===== config.mk =====
export PLATFORM = ihp-sg13g2
export DESIGN_NAME = uart_tx_arbiter
export DESIGN_NICKNAME = d
export VERILOG_FILES = /design/src/rtl/uart_tx_arbiter.sv
export SDC_FILE = /design/constraint.sdc
export NUM_CORES = 1
export LEC_CHECK = 0
export BUFFER_PORTS_ARGS = -buffer_cell sg13g2_buf_2
export CAP_MARGIN = 20
export CORE_MARGIN = 20
export CORE_UTILIZATION = 40
export DETAILED_ROUTE_END_ITERATION = 12
export PLACE_DENSITY = 0.7
export SLEW_MARGIN = 20
export SYNTH_ARGS = -nofsm -noshare
export SYNTH_HDL_FRONTEND = slang
export SYNTH_SLANG_ARGS = --single-unit

===== constraint.sdc =====
create_clock -name clk -period 3.09 [get_ports clk]
set_clock_uncertainty 0.1 [all_clocks]
set_input_delay 0.309 -clock clk [delete_from_list [all_inputs] [get_ports clk]]
set_output_delay 0.309 -clock clk [all_outputs]
set_load 0.005 [all_outputs]

===== src/rtl/uart_tx_arbiter.sv =====
// Round-robin arbiter that shares one UART transmit path between several
// byte-stream requesters, granting a whole burst at a time with an optional ID header.
module uart_tx_arbiter #(
    parameter int WIDTH_SIZE = 8,
    parameter int NUM_REQ    = 4,
    parameter int HEADER_EN  = 1,
    parameter int MAX_BURST  = 16,
    localparam int GW = (NUM_REQ > 1) ? $clog2(NUM_REQ) : 1,
    localparam int CW = $clog2(MAX_BURST + 1)
) (
    input  logic                          clk,
    input  logic                          reset,
    input  logic [NUM_REQ-1:0]            req_valid,
    input  logic [NUM_REQ*WIDTH_SIZE-1:0] req_data,
    input  logic [NUM_REQ-1:0]            req_last,
    input  logic [NUM_REQ-1:0]            req_err,
    output logic [NUM_REQ-1:0]            req_ready,
    output logic                          tx_valid,
    output logic [WIDTH_SIZE-1:0]         tx_data,
    output logic                          tx_err,
    input  logic                          tx_ready,
    output logic [GW-1:0]                 grant_id,
    output logic                          busy,
    output logic                          trunc
);

    typedef enum logic [1:0] {ST_IDLE, ST_HEADER, ST_PAYLOAD} state_t;

    localparam logic [GW:0] NUM_W = (GW + 1)'(NUM_REQ);

    state_t          state_reg, state_next;
    logic [GW-1:0]   rr_reg, rr_next;
    logic [GW-1:0]   grant_reg, grant_next;
    logic [CW-1:0]   cnt_reg, cnt_next;
    logic            busy_reg;
    logic            trunc_reg, trunc_next;

    logic [WIDTH_SIZE-1:0] lane_data [NUM_REQ];
    logic [NUM_REQ-1:0]    rot;
    logic [NUM_REQ:0]      found;
    logic [GW-1:0]         off_chain [NUM_REQ+1];
    logic [GW:0]           pick_sum;
    logic [GW-1:0]         pick;
    logic                  any_req;
    logic [WIDTH_SIZE-1:0] hdr_byte;
    logic                  hs;
    logic                  at_max;

    // Requests rotated so that bit 0 is the lane the pointer currently favours.
    assign rot = NUM_REQ'({req_valid, req_valid} >> rr_reg);

    assign found[0]     = 1'b0;
    assign off_chain[0] = '0;

    genvar gi;
    generate
        for (gi = 0; gi < NUM_REQ; gi++) begin : g_lane
            assign lane_data[gi]    = req_data[gi*WIDTH_SIZE +: WIDTH_SIZE];
            assign found[gi+1]      = found[gi] | rot[gi];
            assign off_chain[gi+1]  = (rot[gi] && !found[gi]) ? GW'(gi) : off_chain[gi];
        end
    endgenerate

    assign any_req  = found[NUM_REQ];
    assign pick_sum = {1'b0, rr_reg} + {1'b0, off_chain[NUM_REQ]};
    assign pick     = GW'((pick_sum >= NUM_W) ? (pick_sum - NUM_W) : pick_sum);

    assign hdr_byte = {1'b1, {(WIDTH_SIZE-1-GW){1'b0}}, grant_reg};
    assign hs       = req_valid[grant_reg] & tx_ready;
    assign at_max   = (cnt_reg == CW'(MAX_BURST - 1));

    always_comb begin
        state_next = state_reg;
        rr_next    = rr_reg;
        grant_next = grant_reg;
        cnt_next   = cnt_reg;
        trunc_next = 1'b0;
        tx_valid   = 1'b0;
        tx_data    = '0;
        tx_err     = 1'b0;
        req_ready  = '0;
        case (state_reg)
            ST_IDLE: begin
                if (any_req) begin
                    grant_next = pick;
                    cnt_next   = '0;
                    state_next = (HEADER_EN != 0) ? ST_HEADER : ST_PAYLOAD;
                end
            end
            ST_HEADER: begin
                tx_valid = 1'b1;
                tx_data  = hdr_byte;
                if (tx_ready) begin
                    state_next = ST_PAYLOAD;
                end
            end
            ST_PAYLOAD: begin
                tx_valid             = req_valid[grant_reg];
                tx_data              = lane_data[grant_reg];
                tx_err               = req_err[grant_reg];
                req_ready[grant_reg] = tx_ready;
                if (hs) begin
                    cnt_next = cnt_reg + 1'b1;
                    // A last flag on the final allowed byte is a clean end, not a truncation.
                    if (req_last[grant_reg] || at_max) begin
                        state_next = ST_IDLE;
                        rr_next    = (grant_reg == GW'(NUM_REQ - 1)) ? '0 : grant_reg + 1'b1;
                        trunc_next = ~req_last[grant_reg];
                    end
                end
            end
            default: begin
                state_next = ST_IDLE;
            end
        endcase
    end

    always_ff @(posedge clk or negedge reset) begin
        if (!reset) begin
            state_reg <= ST_IDLE;
            rr_reg    <= '0;
            grant_reg <= '0;
            cnt_reg   <= '0;
            busy_reg  <= 1'b0;
            trunc_reg <= 1'b0;
        end else begin
            state_reg <= state_next;
            rr_reg    <= rr_next;
            grant_reg <= grant_next;
            cnt_reg   <= cnt_next;
            busy_reg  <= (state_next != ST_IDLE);
            trunc_reg <= trunc_next;
        end
    end

    assign grant_id = grant_reg;
    assign busy     = busy_reg;
    assign trunc    = trunc_reg;

endmodule


== Word level (Yosys, flattened, before mapping) ==
Index checks and enable logic that the tools add are counted.
Widths: inputs -> output; s select.
Word-level totals
  bits in registers: 13
  bits in latches: 0
  bits in writable memories: 0
  ROM bits: 0
  input bits: 47
  output and inout bits: 18
  word-level logic and storage cells: 73
  memories kept: 0
Operators by class
  $add $sub $neg: 4
  multiply operators: 0
  div/mod/pow operators: 0
  $lt $le $gt $ge: 4
  equality and inequality tests: 6
  shift-type cells: 1
  mux-type cells: 31
  bitwise logic cells: 7
  reductions and logical operators: 14
Operator list (number)
  $bmux 8 s2: 1
  $mux 2: 8
  $mux 8: 2
  $pmux 8 s2: 1
  $mux 5: 2
  $pmux 5 s2: 1
  $mux 1: 9
  $shr 8x2->4: 1
  $bmux 1 s2: 3
  $ge 3x3->1 const B: 2
  $pmux 2 s3: 1
  $reduce_and 3->1: 2
  $add 5x1->5 const B: 1
  $eq 5x4->1 const B: 1
  $and 4x4->4: 1
  $eq 2x2->1 const B: 2
  $logic_and 1x1->1: 4
  $mux 4: 1
  $ne 2x2->1 const B: 2
  $reduce_bool 2->1: 2
  $add 2x2->3: 1
  $logic_not 1->1: 3
  $lt 2x3->1 const B: 1
  $not 2->3: 1
  12 further kinds: 14

== Logic depth before layout (Yosys ltp) ==
Gate-level depths: netlist of run 1.
  depth in word-level cells: 9
  mapped depth: 6

== Least setup slack after synthesis of run 1 ==
Ideal clock, no wire load.
  path type: register -> output
  from: register grant_reg[0], in the netlist grant_id[0]
  to: output tx_data[6]
  data arrival time: 846 ps
  required time: 2681 ps
  setup slack: 1835 ps
  cell stages (with the launch flop): 5
  path buffers: 2
  cells stage by stage: dfrbpq_1 > buf_16 > buf_1 > mux4_1 > and2_1
On the way
  longest elaborated chain between the ends: 5
RTL lines
  from (decl): line 33  | logic [GW-1:0] grant_reg, grant_next;
  from (signal assigned): line 129  | grant_reg <= grant_next;
  $not 2->3 (implied by the code): line 99  | tx_data = lane_data[grant_reg];
  $bmux 8 s2: line 99
  $mux 8 (implied by the code) (2 in series): line 99
  $pmux 8 s2: line 82  | case (state_reg)
  to (decl): line 19  | output logic [WIDTH_SIZE-1:0] tx_data,
Every way passes these cells. The select of a mux whose other input is x is not followed.

== Final worst setup path of run 1 ==
  from: register grant_reg[1], in the netlist grant_id[1]
  to: output tx_data[7]
Same word-level chain as after synthesis.

==> results of run 1 <==
[tightest hold or removal path, stage by stage (launching register included)]
cell	delay (ns)
dfrbpq_1	0.18
inv_1	0.04
o21ai_1	0.06
[synth_stat cells (all sizes together)]
master  number
a22oi        5
nor3         4
nand2b       3
nand2        6
xor2         1
dfrbpq      13
or2          2
and2         7
and4         1
inv         11
nand3        5
buf          8
a21o         6
nor4         1
a221oi       2
o21ai        9
mux4        11
nor2         6
or3          3
nand3b       2
mux2         3
a21oi        3
nor2b        3
[placed cells by master (no fill, tap or decap), drive strengths merged]
| cell | netlist | final |
|---|---|---|
| and2 | 7 | 7 |
| or3 | 3 | 3 |
| a221oi | 2 | 2 |
| nand3 | 5 | 5 |
| buf | 8 | 75 |
| and4 | 1 | 1 |
| a22oi | 5 | 5 |
| o21ai | 9 | 9 |
| or2 | 2 | 2 |
| a21o | 6 | 6 |
| inv | 11 | 12 |
| mux4 | 11 | 11 |
| xor2 | 1 | 1 |
| nor2 | 6 | 6 |
| nand3b | 2 | 2 |
| nor4 | 1 | 1 |
| a21oi | 3 | 3 |
| nor3 | 4 | 4 |
| mux2 | 3 | 3 |
| nand2 | 6 | 6 |
| nand2b | 3 | 3 |
| nor2b | 3 | 3 |
| dfrbpq | 13 | 13 |
[where the power goes]
part | total (mW) | internal [mW] | switching (mW)
Sequential | 0.334 | 0.293 | 0.0407
Clock | 0.0705 | 0.0367 | 0.0336
Combinational | 0.405 | 0.242 | 0.163
[metrics by stage]
| stage | cell area [µm²] | setup slack [ns] | hold WS [ns] | utilization, % | total power, mW |
|---|---|---|---|---|---|
| floorplan | 1970 | 1.83 | 0.188 | - | 0.647 |
| global placement | 2490 | 1.54 | 0.202 | 55.6 | 0.734 |
| detailed placement | 2490 | 1.50 | 0.207 | 55.6 | 0.743 |
| CTS | 2530 | 1.31 | 0.220 | 56.7 | 0.814 |
| global route | 2530 | 1.24 | 0.237 | 56.7 | 0.854 |
| finish | 2530 | 1.30 | 0.216 | 56.7 | 0.809 |
[routing by layer]
metal / track usage [%] / up-vias
Metal1: - / 578
Metal2: 16.9 / 492
Metal3: 7.86 / 12
Metal4: 0 / 0
Metal5: 0 / -
[final timing paths]
check                           slack (ns)                endpoint                     from
worst max-delay path                  1.30              tx_data[7]  grant_id[1]$_DFFE_PN0P_
worst min-delay path                  0.22  cnt_reg[3]$_DFFE_PN0P_   cnt_reg[3]$_DFFE_PN0P_
worst max register to register        1.53  cnt_reg[4]$_DFFE_PN0P_  grant_id[0]$_DFFE_PN0P_
worst min register to register        0.22  cnt_reg[3]$_DFFE_PN0P_   cnt_reg[3]$_DFFE_PN0P_
max in group asynchronous             2.36  cnt_reg[3]$_DFFE_PN0P_                    reset
min in group asynchronous             0.27   rr_reg[0]$_DFFE_PN0P_                    reset
[cell type report]
type,count,area [µm²],share of cell area (%)
Multi-Input combinational cell,83,1150,45.4
Timing Repair Buffer,72,639,25.2
Sequential cell,13,637,25.1
Inverter,11,59.9,2.36
Clock buffer,3,43.5,1.72
Clock inverter,1,5.44,0.215
[cells by family (layout without fill, tap and decap cells)]
family,count (synthesis),in the layout,synth area share (%)
AO/OA/AOI/OAI,25,25,13.7
XOR/XNOR,1,1,0.739
buffers and inverters,19,87,9.05
flip-flops,13,13,32.4
multiplexers,14,14,24.1
AND/OR/NAND/NOR,43,43,20.0
==> impl_metrics.toml, run 1 <==
[outcome]
status = "finished, final reports clean"

[floorplan]
rows = 17
tap_cells = 0
ios = 65
initial_core_util_pct = 43.9
die_y_um = 110
core_um2 = 4470
fp.dieArea_um2 = 12100
fp.dieW_um = 110

[drt]
drtAntennaViolNets = 0
dr_wl_metal4_um = 115
first_iter_violations = 35
viasPerCell = 5.91
drc_errors = 0
drt_wl_total_mm = 5.31
via_count = 1082
routedWlPerCell_um = 29.0
wl_metal3_mm = 1.84
dr.pass1.iters = 4
wl_metal2_mm = 3.35
top_layer = "Metal4"

[finish]
fillCellCount = 279
syn2layout_area_growth_pct = 29.0
stdcell_count = 183
fin_nets = 231
diodes = 0
drive_above_1_share_pct = 36.6
largest_reg_flops = 5

[clocking]
path_clk_slew_ns = 0.04
cts_setup_buffers = 0
clk_latency_ns = 0.17
cts_resized = 0
postCtsHoldBufs = 0
clk_path_buf_depth = 2
cts_tree = "built"
htree_levels = 1
clock_sinks = 13
cts_buffers = 3
root_buffer = "buf_4"

[worst_setup_path]
slowest_stage = "dfrbpq_1"
worstPathRequired_ns = 2.68
cp_slowest_stage_delay_ns = 0.30
critPathTopFamily = "buffers and inverters"
worst-setup-path-type = "reg -> out"
cp_data_arrival_time_ns = 1.38
path_buf_inv = 3
cp_cell_sequence = "buf_1 > buf_1 > mux4_1 > a21o_1 > buf_2"
end_kind = "primary output"
path_depth = 5
worstRegToRegCells = 6
worst-path-max-fanout = 8
crit_path_frequent_cell = "buf_1"
critPathLaunchType = "register"

[timing]
rsz0062_at_grt = "false"
max_slew_margin_pct = 89.0
finalMaxSlewViolations = 0
hold_violations = 0
worstMarginPinSlew_ns = 0.275
period_share_pct = 57.8
fin_setup_tns_ns = 0
drv_fanout = 0
finalCriticalPeriod_ns = 1.79
max_freq_mhz = 560
setup_viol = 0

[min_path]
hold_path.class = "reg -> reg"
min_delay_path_depth = 2

[global_routing]
antenna_found_initial = 0
grt_max_degree = 9
grtUsageTotal_pct = 5.89
grt.overflow.total = 0
grt_pass1_vias = 1120
grt_pass1_wl_mm = 7.86

[placed_design]
hpwl_mm = 4.60
numPortBuffers = 64
placedCellCount = 179
place.gp.congestion = 0.526

[yosys]
yosysTopAreaCell = "dfrbpq_1"
syn_inst = 115
synthesis.area_um2 = 1960
synth.distinct_cells = 25
synth_top_cell_area_share_pct = 32.4
synth_nets = 162
avgSynthCellArea_um2 = 17.1
yosysSeqAreaShare_pct = 32.4
ys_warn_count = 1
synth_area_leaders = "dfrbpq_1 (32%), mux4_1 (21%), o21ai_1 (4.2%), a21o_1 (3.9%), and2_1 (3.2%)"
ys_ff_latch = 13

[power_and_ir_drop]
power_density_nw_per_um2 = 319
p_leak_nw = 131
ir_drop_mv = 2.95

[job]
cap_violations = 0
No activity file was read; power rests on OpenSTA's default activity.
==> inputs of run 2 (changes only) <==
--- a/config.mk
+++ b/config.mk
@@ -5,12 +5,13 @@
 export SDC_FILE = /design/constraint.sdc
 export NUM_CORES = 1
 export LEC_CHECK = 0
+export ABC_AREA = 1
 export BUFFER_PORTS_ARGS = -buffer_cell sg13g2_buf_2
 export CAP_MARGIN = 20
 export CORE_MARGIN = 20
 export CORE_UTILIZATION = 40
 export DETAILED_ROUTE_END_ITERATION = 12
-export PLACE_DENSITY = 0.7
+export PLACE_DENSITY = 0.73
 export SLEW_MARGIN = 20
 export SYNTH_ARGS = -nofsm -noshare
 export SYNTH_HDL_FRONTEND = slang
==> constraint.sdc (replaced) <==
create_clock -name clk -period 1.5 [get_ports clk]
set_clock_uncertainty 0.1 [all_clocks]
set_input_delay 0.15 -clock clk [delete_from_list [all_inputs] [get_ports clk]]
set_output_delay 0.15 -clock clk [all_outputs]
set_load 0.005 [all_outputs]
==> run 2 against run 1 <==
  * Sequential power is 120% higher
  * Synthesized cell count is 56% higher
  * Area after synthesis is 3.1% higher
  * Combinational power grew to 2.6 times the previous value
  * Die area is 2.0% higher
  * Core utilization is 0.63 points lower
  * Routed wire length is 1.5% higher
  * Sequential share of layout area is 1.3 points lower
  * Power is 140% higher
  * Flip-flop and latch count stayed put
  * Non-clock buffer count stayed put
  * Critical path type unchanged
  * Critical endpoint is now tx_data[0]
  * Largest power group unchanged
==> impl_metrics.toml, run 2 <==
[floorplan]
ios = 65
tap_cells = 0
die_y_um = 111
rows = 18
initial_core_util_pct = 42.2
core_um2 = 4800
fp.dieW_um = 111
fp.dieArea_um2 = 12400

[clocking]
cts_buffers = 3
path_clk_slew_ns = 0.05
clock_sinks = 13
clk_path_buf_depth = 2
cts_tree = "built"
root_buffer = "buf_4"
htree_levels = 1
cts_setup_buffers = 0
clk_latency_ns = 0.17

[worst_setup_path]
path_buf_inv = 2
cp_slowest_stage_delay_ns = 0.24
critPathLaunchType = "register"
cp_cell_sequence = "nor2_2 > buf_1 > a22oi_1 > a21o_1 > o21ai_1 > buf_2"
critPathTopFamily = "buffers and inverters"
worstPathRequired_ns = 1.25
cp_data_arrival_time_ns = 1.10
end_kind = "primary output"
worst-setup-path-type = "reg -> out"
worst-path-max-fanout = 7
slowest_stage = "dfrbpq_2"

[timing]
rsz0062_at_grt = "false"
max_slew_margin_pct = 92.5
max_freq_mhz = 738
period_share_pct = 90.3
drv_fanout = 0
finalCriticalPeriod_ns = 1.35
hold_violations = 0
worstMarginPinSlew_ns = 0.188
fin_setup_tns_ns = 0
setup_viol = 0
finalMaxSlewViolations = 0

[power_and_ir_drop]
power_density_nw_per_um2 = 709
ir_drop_mv = 10.2
combPwrFrac_pct = 54.5
switching_share_pct = 40.6
seqPwrFrac_pct = 38.0
internal-power_mw = 1.13
p_clk_share_pct = 7.5
p_sw_mw = 0.774
p_leak_nw = 144

[yosys]
avgSynthCellArea_um2 = 11.3
ys_warn_count = 1
synthesis.area_um2 = 2030
muxShareOfSynthArea_pct = 0
synthFlopType = "dfrbpq_1"
ys_ff_latch = 13
synth.distinct_cells = 20
synth_xor_area_share_pct = 0.716
yosysSeqAreaShare_pct = 31.4
synth-simple-area-share_pct = 34.7
synth_top_cell_area_share_pct = 31.4
synth_common_cells = "nand2_1 (49), inv_1 (20), a22oi_1 (19)"
yosysTopAreaCell = "dfrbpq_1"
synth_area_leaders = "dfrbpq_1 (31%), nand2_1 (18%), a22oi_1 (10%), a21oi_1 (5.8%), inv_1 (5.4%)"
post-synth-top-count-cell = "nand2_1"
synth_nets = 226
synth_comb_area_leader = "simple AND/OR/NAND/NOR gates"
syn_inst = 179
synth_compound_area_share_pct = 23.2

[finish]
final_cell_mix = "buf_2 (65), nand2_1 (49), inv_1 (21)"
syn2layout_area_growth_pct = 32.8
final_common_cell = "buf_2"
fin_nets = 299
fin_area_um2 = 2690
stdcell_count = 251
final_util_pct = 56.0
largest_reg_flops = 5
drive_above_1_share_pct = 34.3
diodes = 0

[min_path]
hold_path.class = "in -> async"

[placed_design]
dpl_cell_area_um2 = 2630
hpwl_mm = 4.69
numPortBuffers = 64
place.gp.congestion = 0.498
placedCellCount = 247

[drt]
first_iter_violations = 88
routedWlPerCell_um = 21.5
wl_metal3_mm = 2.03
dr.pass1.iters = 4
drtAntennaViolNets = 0
via_count = 1342
drt_wl_total_mm = 5.38
dr_wl_metal4_um = 99
wl_metal2_mm = 3.26
drc_errors = 0
viasPerCell = 5.35

[global_routing]
antenna_found_initial = 0
grt_max_degree = 9
grt_pass1_vias = 1351
grt.overflow.total = 0
grtUsageTotal_pct = 6.20
grt_pass1_wl_mm = 8.68

[outcome]
status = "finished, final reports clean"

[job]
cap_violations = 0
-- run 2: cell types whose count changed after synthesis, moves of 8 or more --
cell	before	now
nand2_1	6	49
a22oi_1	5	19
mux4_1	11	0
a21oi_1	3	13
inv_1	11	20
nor2_1	6	14
-- run 2: routing by layer --
metal   GRT usage [%]  part of all wire [%]
Metal2           17.5                    60
Metal3           8.56                    38
Metal4              0                   1.8
Metal5              0                     0
-- run 2: layout make-up --
cell class / count / area [µm²]
fillers: 291 / 2110
multi-input cells: 136 / 1200
flip-flops and latches: 13 / 640
repair buffers: 72 / 640
inverters: 26 / 163
clock buffers: 3 / 43.5
clock inverters: 1 / 5.44
-- run 2: kinds of logic (layout without fill, tap and decap cells) --
group                  Yosys count  count (layout)
buffers and inverters           30             102
flip-flops                      13              13
XOR/XNOR                         1               1
AND/OR/NAND/NOR                 88              88
AO/OA/AOI/OAI                   47              47
-- run 2: repair_timing --
action | CTS | global route
hold endpoints to repair | 0 | 0
gates resized for setup | 0 | 5
hold buffers | 0 | 0
setup endpoints to repair | 0 | 6
-- run 2: path summary, 6_finish.rpt --
check	start	to	slack, ns	cells past startpoint
max reg2reg	rr_reg[0]$_DFFE_PN0P_	cnt_reg[3]$_DFFE_PN0P_	0.18	11
max	grant_id[1]$_DFFE_PN0P_	tx_data[0]	0.15	6
min reg2reg	cnt_reg[3]$_DFFE_PN0P_	cnt_reg[3]$_DFFE_PN0P_	0.19	2
min in group clk	tx_ready	state_reg[0]$_DFF_PN0_	0.17	4
min	reset	rr_reg[0]$_DFFE_PN0P_	0.11	1
max in group asynchronous	reset	cnt_reg[2]$_DFFE_PN0P_	0.93	2
-- run 2: power groups by stage --
stage	clock (mW)	combinational, mW	sequential [mW]
floorplan	0	0.722	0.690
global placement	0	1.03	0.723
detailed placement	0	1.02	0.721
CTS	0.147	1.03	0.717
global route	0.159	1.18	0.738
finish	0.143	1.04	0.725
-- run 2: worst reg2reg max path: cells and delay by family (launching register included) --
kind                   cells  stage delay, ns
buffers and inverters      1            0.08
flip-flops                 1            0.26
AO/OA/AOI/OAI              1            0.06
AND/OR/NAND/NOR            9            0.71
-- run 2: per-stage QoR --
step	total power [mW]	setup WS (ns)	hold slack [ns]
CTS	1.89	0.0147	0.120
detailed placement	1.75	0.192	0.177
floorplan	1.41	0.319	0.147
global route	2.08	0.00774	0.118
finish	1.91	0.146	0.113
global placement	1.75	0.178	0.174
==> inputs of run 3 (changes only) <==
--- a/config.mk
+++ b/config.mk
@@ -5,11 +5,11 @@
 export SDC_FILE = /design/constraint.sdc
 export NUM_CORES = 1
 export LEC_CHECK = 0
-export ABC_AREA = 1
 export BUFFER_PORTS_ARGS = -buffer_cell sg13g2_buf_2
 export CAP_MARGIN = 20
 export CORE_MARGIN = 20
 export CORE_UTILIZATION = 40
+export CTS_CLUSTER_SIZE = 8
 export DETAILED_ROUTE_END_ITERATION = 12
 export PLACE_DENSITY = 0.73
 export SLEW_MARGIN = 20
==> run 3 against run 2 <==
  * Flip-flop and latch count unchanged
  * Clock power up 4%
  * Design area down 4.8%
  * Power shrank 11%
  * Count of clock-buffer cells in the layout unchanged
  * Maximum frequency decreased by 5.9%
  * Die area is 2.0% lower
  * Via count is 20% lower
  * Routed wire length down 5.2%
  * Critical path depth shrank 1
  * First-iteration DRC count fell by 36%
  * Largest power group unchanged
==> impl_metrics.toml, run 3 (synthesis results as in run 1) <==
[outcome]
status = "finished, final reports clean"

[floorplan]
die_y_um = 110
core_um2 = 4470
ios = 65
tap_cells = 0
fp.dieArea_um2 = 12100
fp.dieW_um = 110
initial_core_util_pct = 43.9
rows = 17

[clocking]
postCtsHoldBufs = 0
clk_latency_ns = 0.18
path_clk_slew_ns = 0.05
htree_levels = 1
clk_path_buf_depth = 2
root_buffer = "buf_4"
cts_buffers = 3
cts_setup_buffers = 0
clock_sinks = 13
cts_tree = "built"

[placed_design]
place.gp.congestion = 0.624
numPortBuffers = 64
placedCellCount = 182
hpwl_mm = 4.41

[drt]
via_count = 1075
dr_wl_metal4_um = 62
wl_metal3_mm = 2.19
drt_wl_total_mm = 5.10
viasPerCell = 5.78
first_iter_violations = 56
routedWlPerCell_um = 27.4
drtAntennaViolNets = 0
drc_errors = 0
wl_metal2_mm = 2.86
dr.pass1.iters = 4
top_layer = "Metal4"

[global_routing]
grt_pass1_vias = 1112
grtUsageTotal_pct = 5.77
grt_pass1_wl_mm = 7.71
grt_max_degree = 9
grt.overflow.total = 0
antenna_found_initial = 0

[min_path]
hold_path.class = "in -> reg"
min_delay_path_depth = 2

[power_and_ir_drop]
power.total_mw = 1.69
ir_drop_mv = 8.01
p_leak_nw = 132
power_density_nw_per_um2 = 659

[finish]
largest_reg_flops = 5
drive_above_1_share_pct = 37.6
fin_nets = 234
stdcell_count = 186
fillCellCount = 265
syn2layout_area_growth_pct = 30.4
final_util_pct = 57.3
final_common_cell = "buf_2"
final_cell_mix = "buf_2 (67), dfrbpq_1 (13), inv_1 (12)"
diodes = 0

[timing]
drv_fanout = 0
period_share_pct = 95.9
rsz0062_at_grt = "false"
setup_viol = 0
finalCriticalPeriod_ns = 1.44
max_slew_margin_pct = 90.6
max_freq_mhz = 695
worstMarginPinSlew_ns = 0.235
fin_setup_tns_ns = 0
hold_violations = 0
finalMaxSlewViolations = 0

[job]
cap_violations = 0

[worst_setup_path]
worstPathRequired_ns = 1.25
end_kind = "primary output"
cp_data_arrival_time_ns = 1.19
critPathLaunchType = "register"
worst-setup-path-type = "reg -> out"
worstRegToRegCells = 5
worst-path-max-fanout = 8
[run 3: cell count changes in the layout (fill, tap and decap cells not counted), sizes merged, moves of 4 or more]
cell	previous run	this run
nor2	18	6
nand3	10	5
a22oi	19	5
inv	27	12
nor3	0	4
nand2	51	6
mux4	0	11
and2	0	7
a21oi	13	3
[run 3: critical path, stage by stage, from the launching register on]
cell,delay (ns)
dfrbpq_1,0.33
buf_2,0.20
buf_1,0.17
mux4_1,0.16
and2_1,0.08
buf_2,0.07
[run 3: stage by stage]
stage / hold WS, ns / cell area, µm² / setup slack (ns)
after floorplan: 0.132 / 1970 / 0.364
after global placement: 0.201 / 2510 / 0.233
after detailed placement: 0.218 / 2510 / 0.201
after CTS: 0.0741 / 2560 / 0.0597
after global routing: 0.0992 / 2560 / 0.0000204
final: 0.0738 / 2560 / 0.0612
[run 3: final cells by class]
class	instances	area (µm²)	share of cell area (%)
timing repair buffer	75	666	26.0
inverter	11	59.9	2.34
sequential	13	637	24.9
multi-input combinational	83	1150	44.9
clock buffer	3	43.5	1.70
clock inverter	1	5.44	0.212
[run 3: path summary, 6_finish.rpt]
kind	from	to	slack [ns]
worst max-delay path	grant_id[1]$_DFFE_PN0P_	tx_err	0.06
worst min-delay path	tx_ready	state_reg[0]$_DFF_PN0_	0.07
worst max register to register	grant_id[0]$_DFFE_PN0P_	rr_reg[1]$_DFFE_PN0P_	0.21
worst min register to register	cnt_reg[2]$_DFFE_PN0P_	cnt_reg[2]$_DFFE_PN0P_	0.23
max in group asynchronous	reset	state_reg[0]$_DFF_PN0_	0.92
min in group asynchronous	reset	cnt_reg[1]$_DFFE_PN0P_	0.11
[run 3: report_power, final]
part           internal [mW]  switching [mW]
registers              0.603          0.0906
logic                  0.509           0.335
clock network         0.0758          0.0734
total                   1.19           0.499
[run 3: repair_timing]
action,in CTS,in global routing
hold endpoints to repair,0,0
setup endpoints to repair,1,0
resized for setup,1,0
[run 3: per-layer routing]
metal / vias to the layer above / GRT usage (%)
Metal2: 484 / 15.2
Metal1: 583 / -
Metal5: - / 0
Metal4: 0 / 0
Metal3: 8 / 8.71
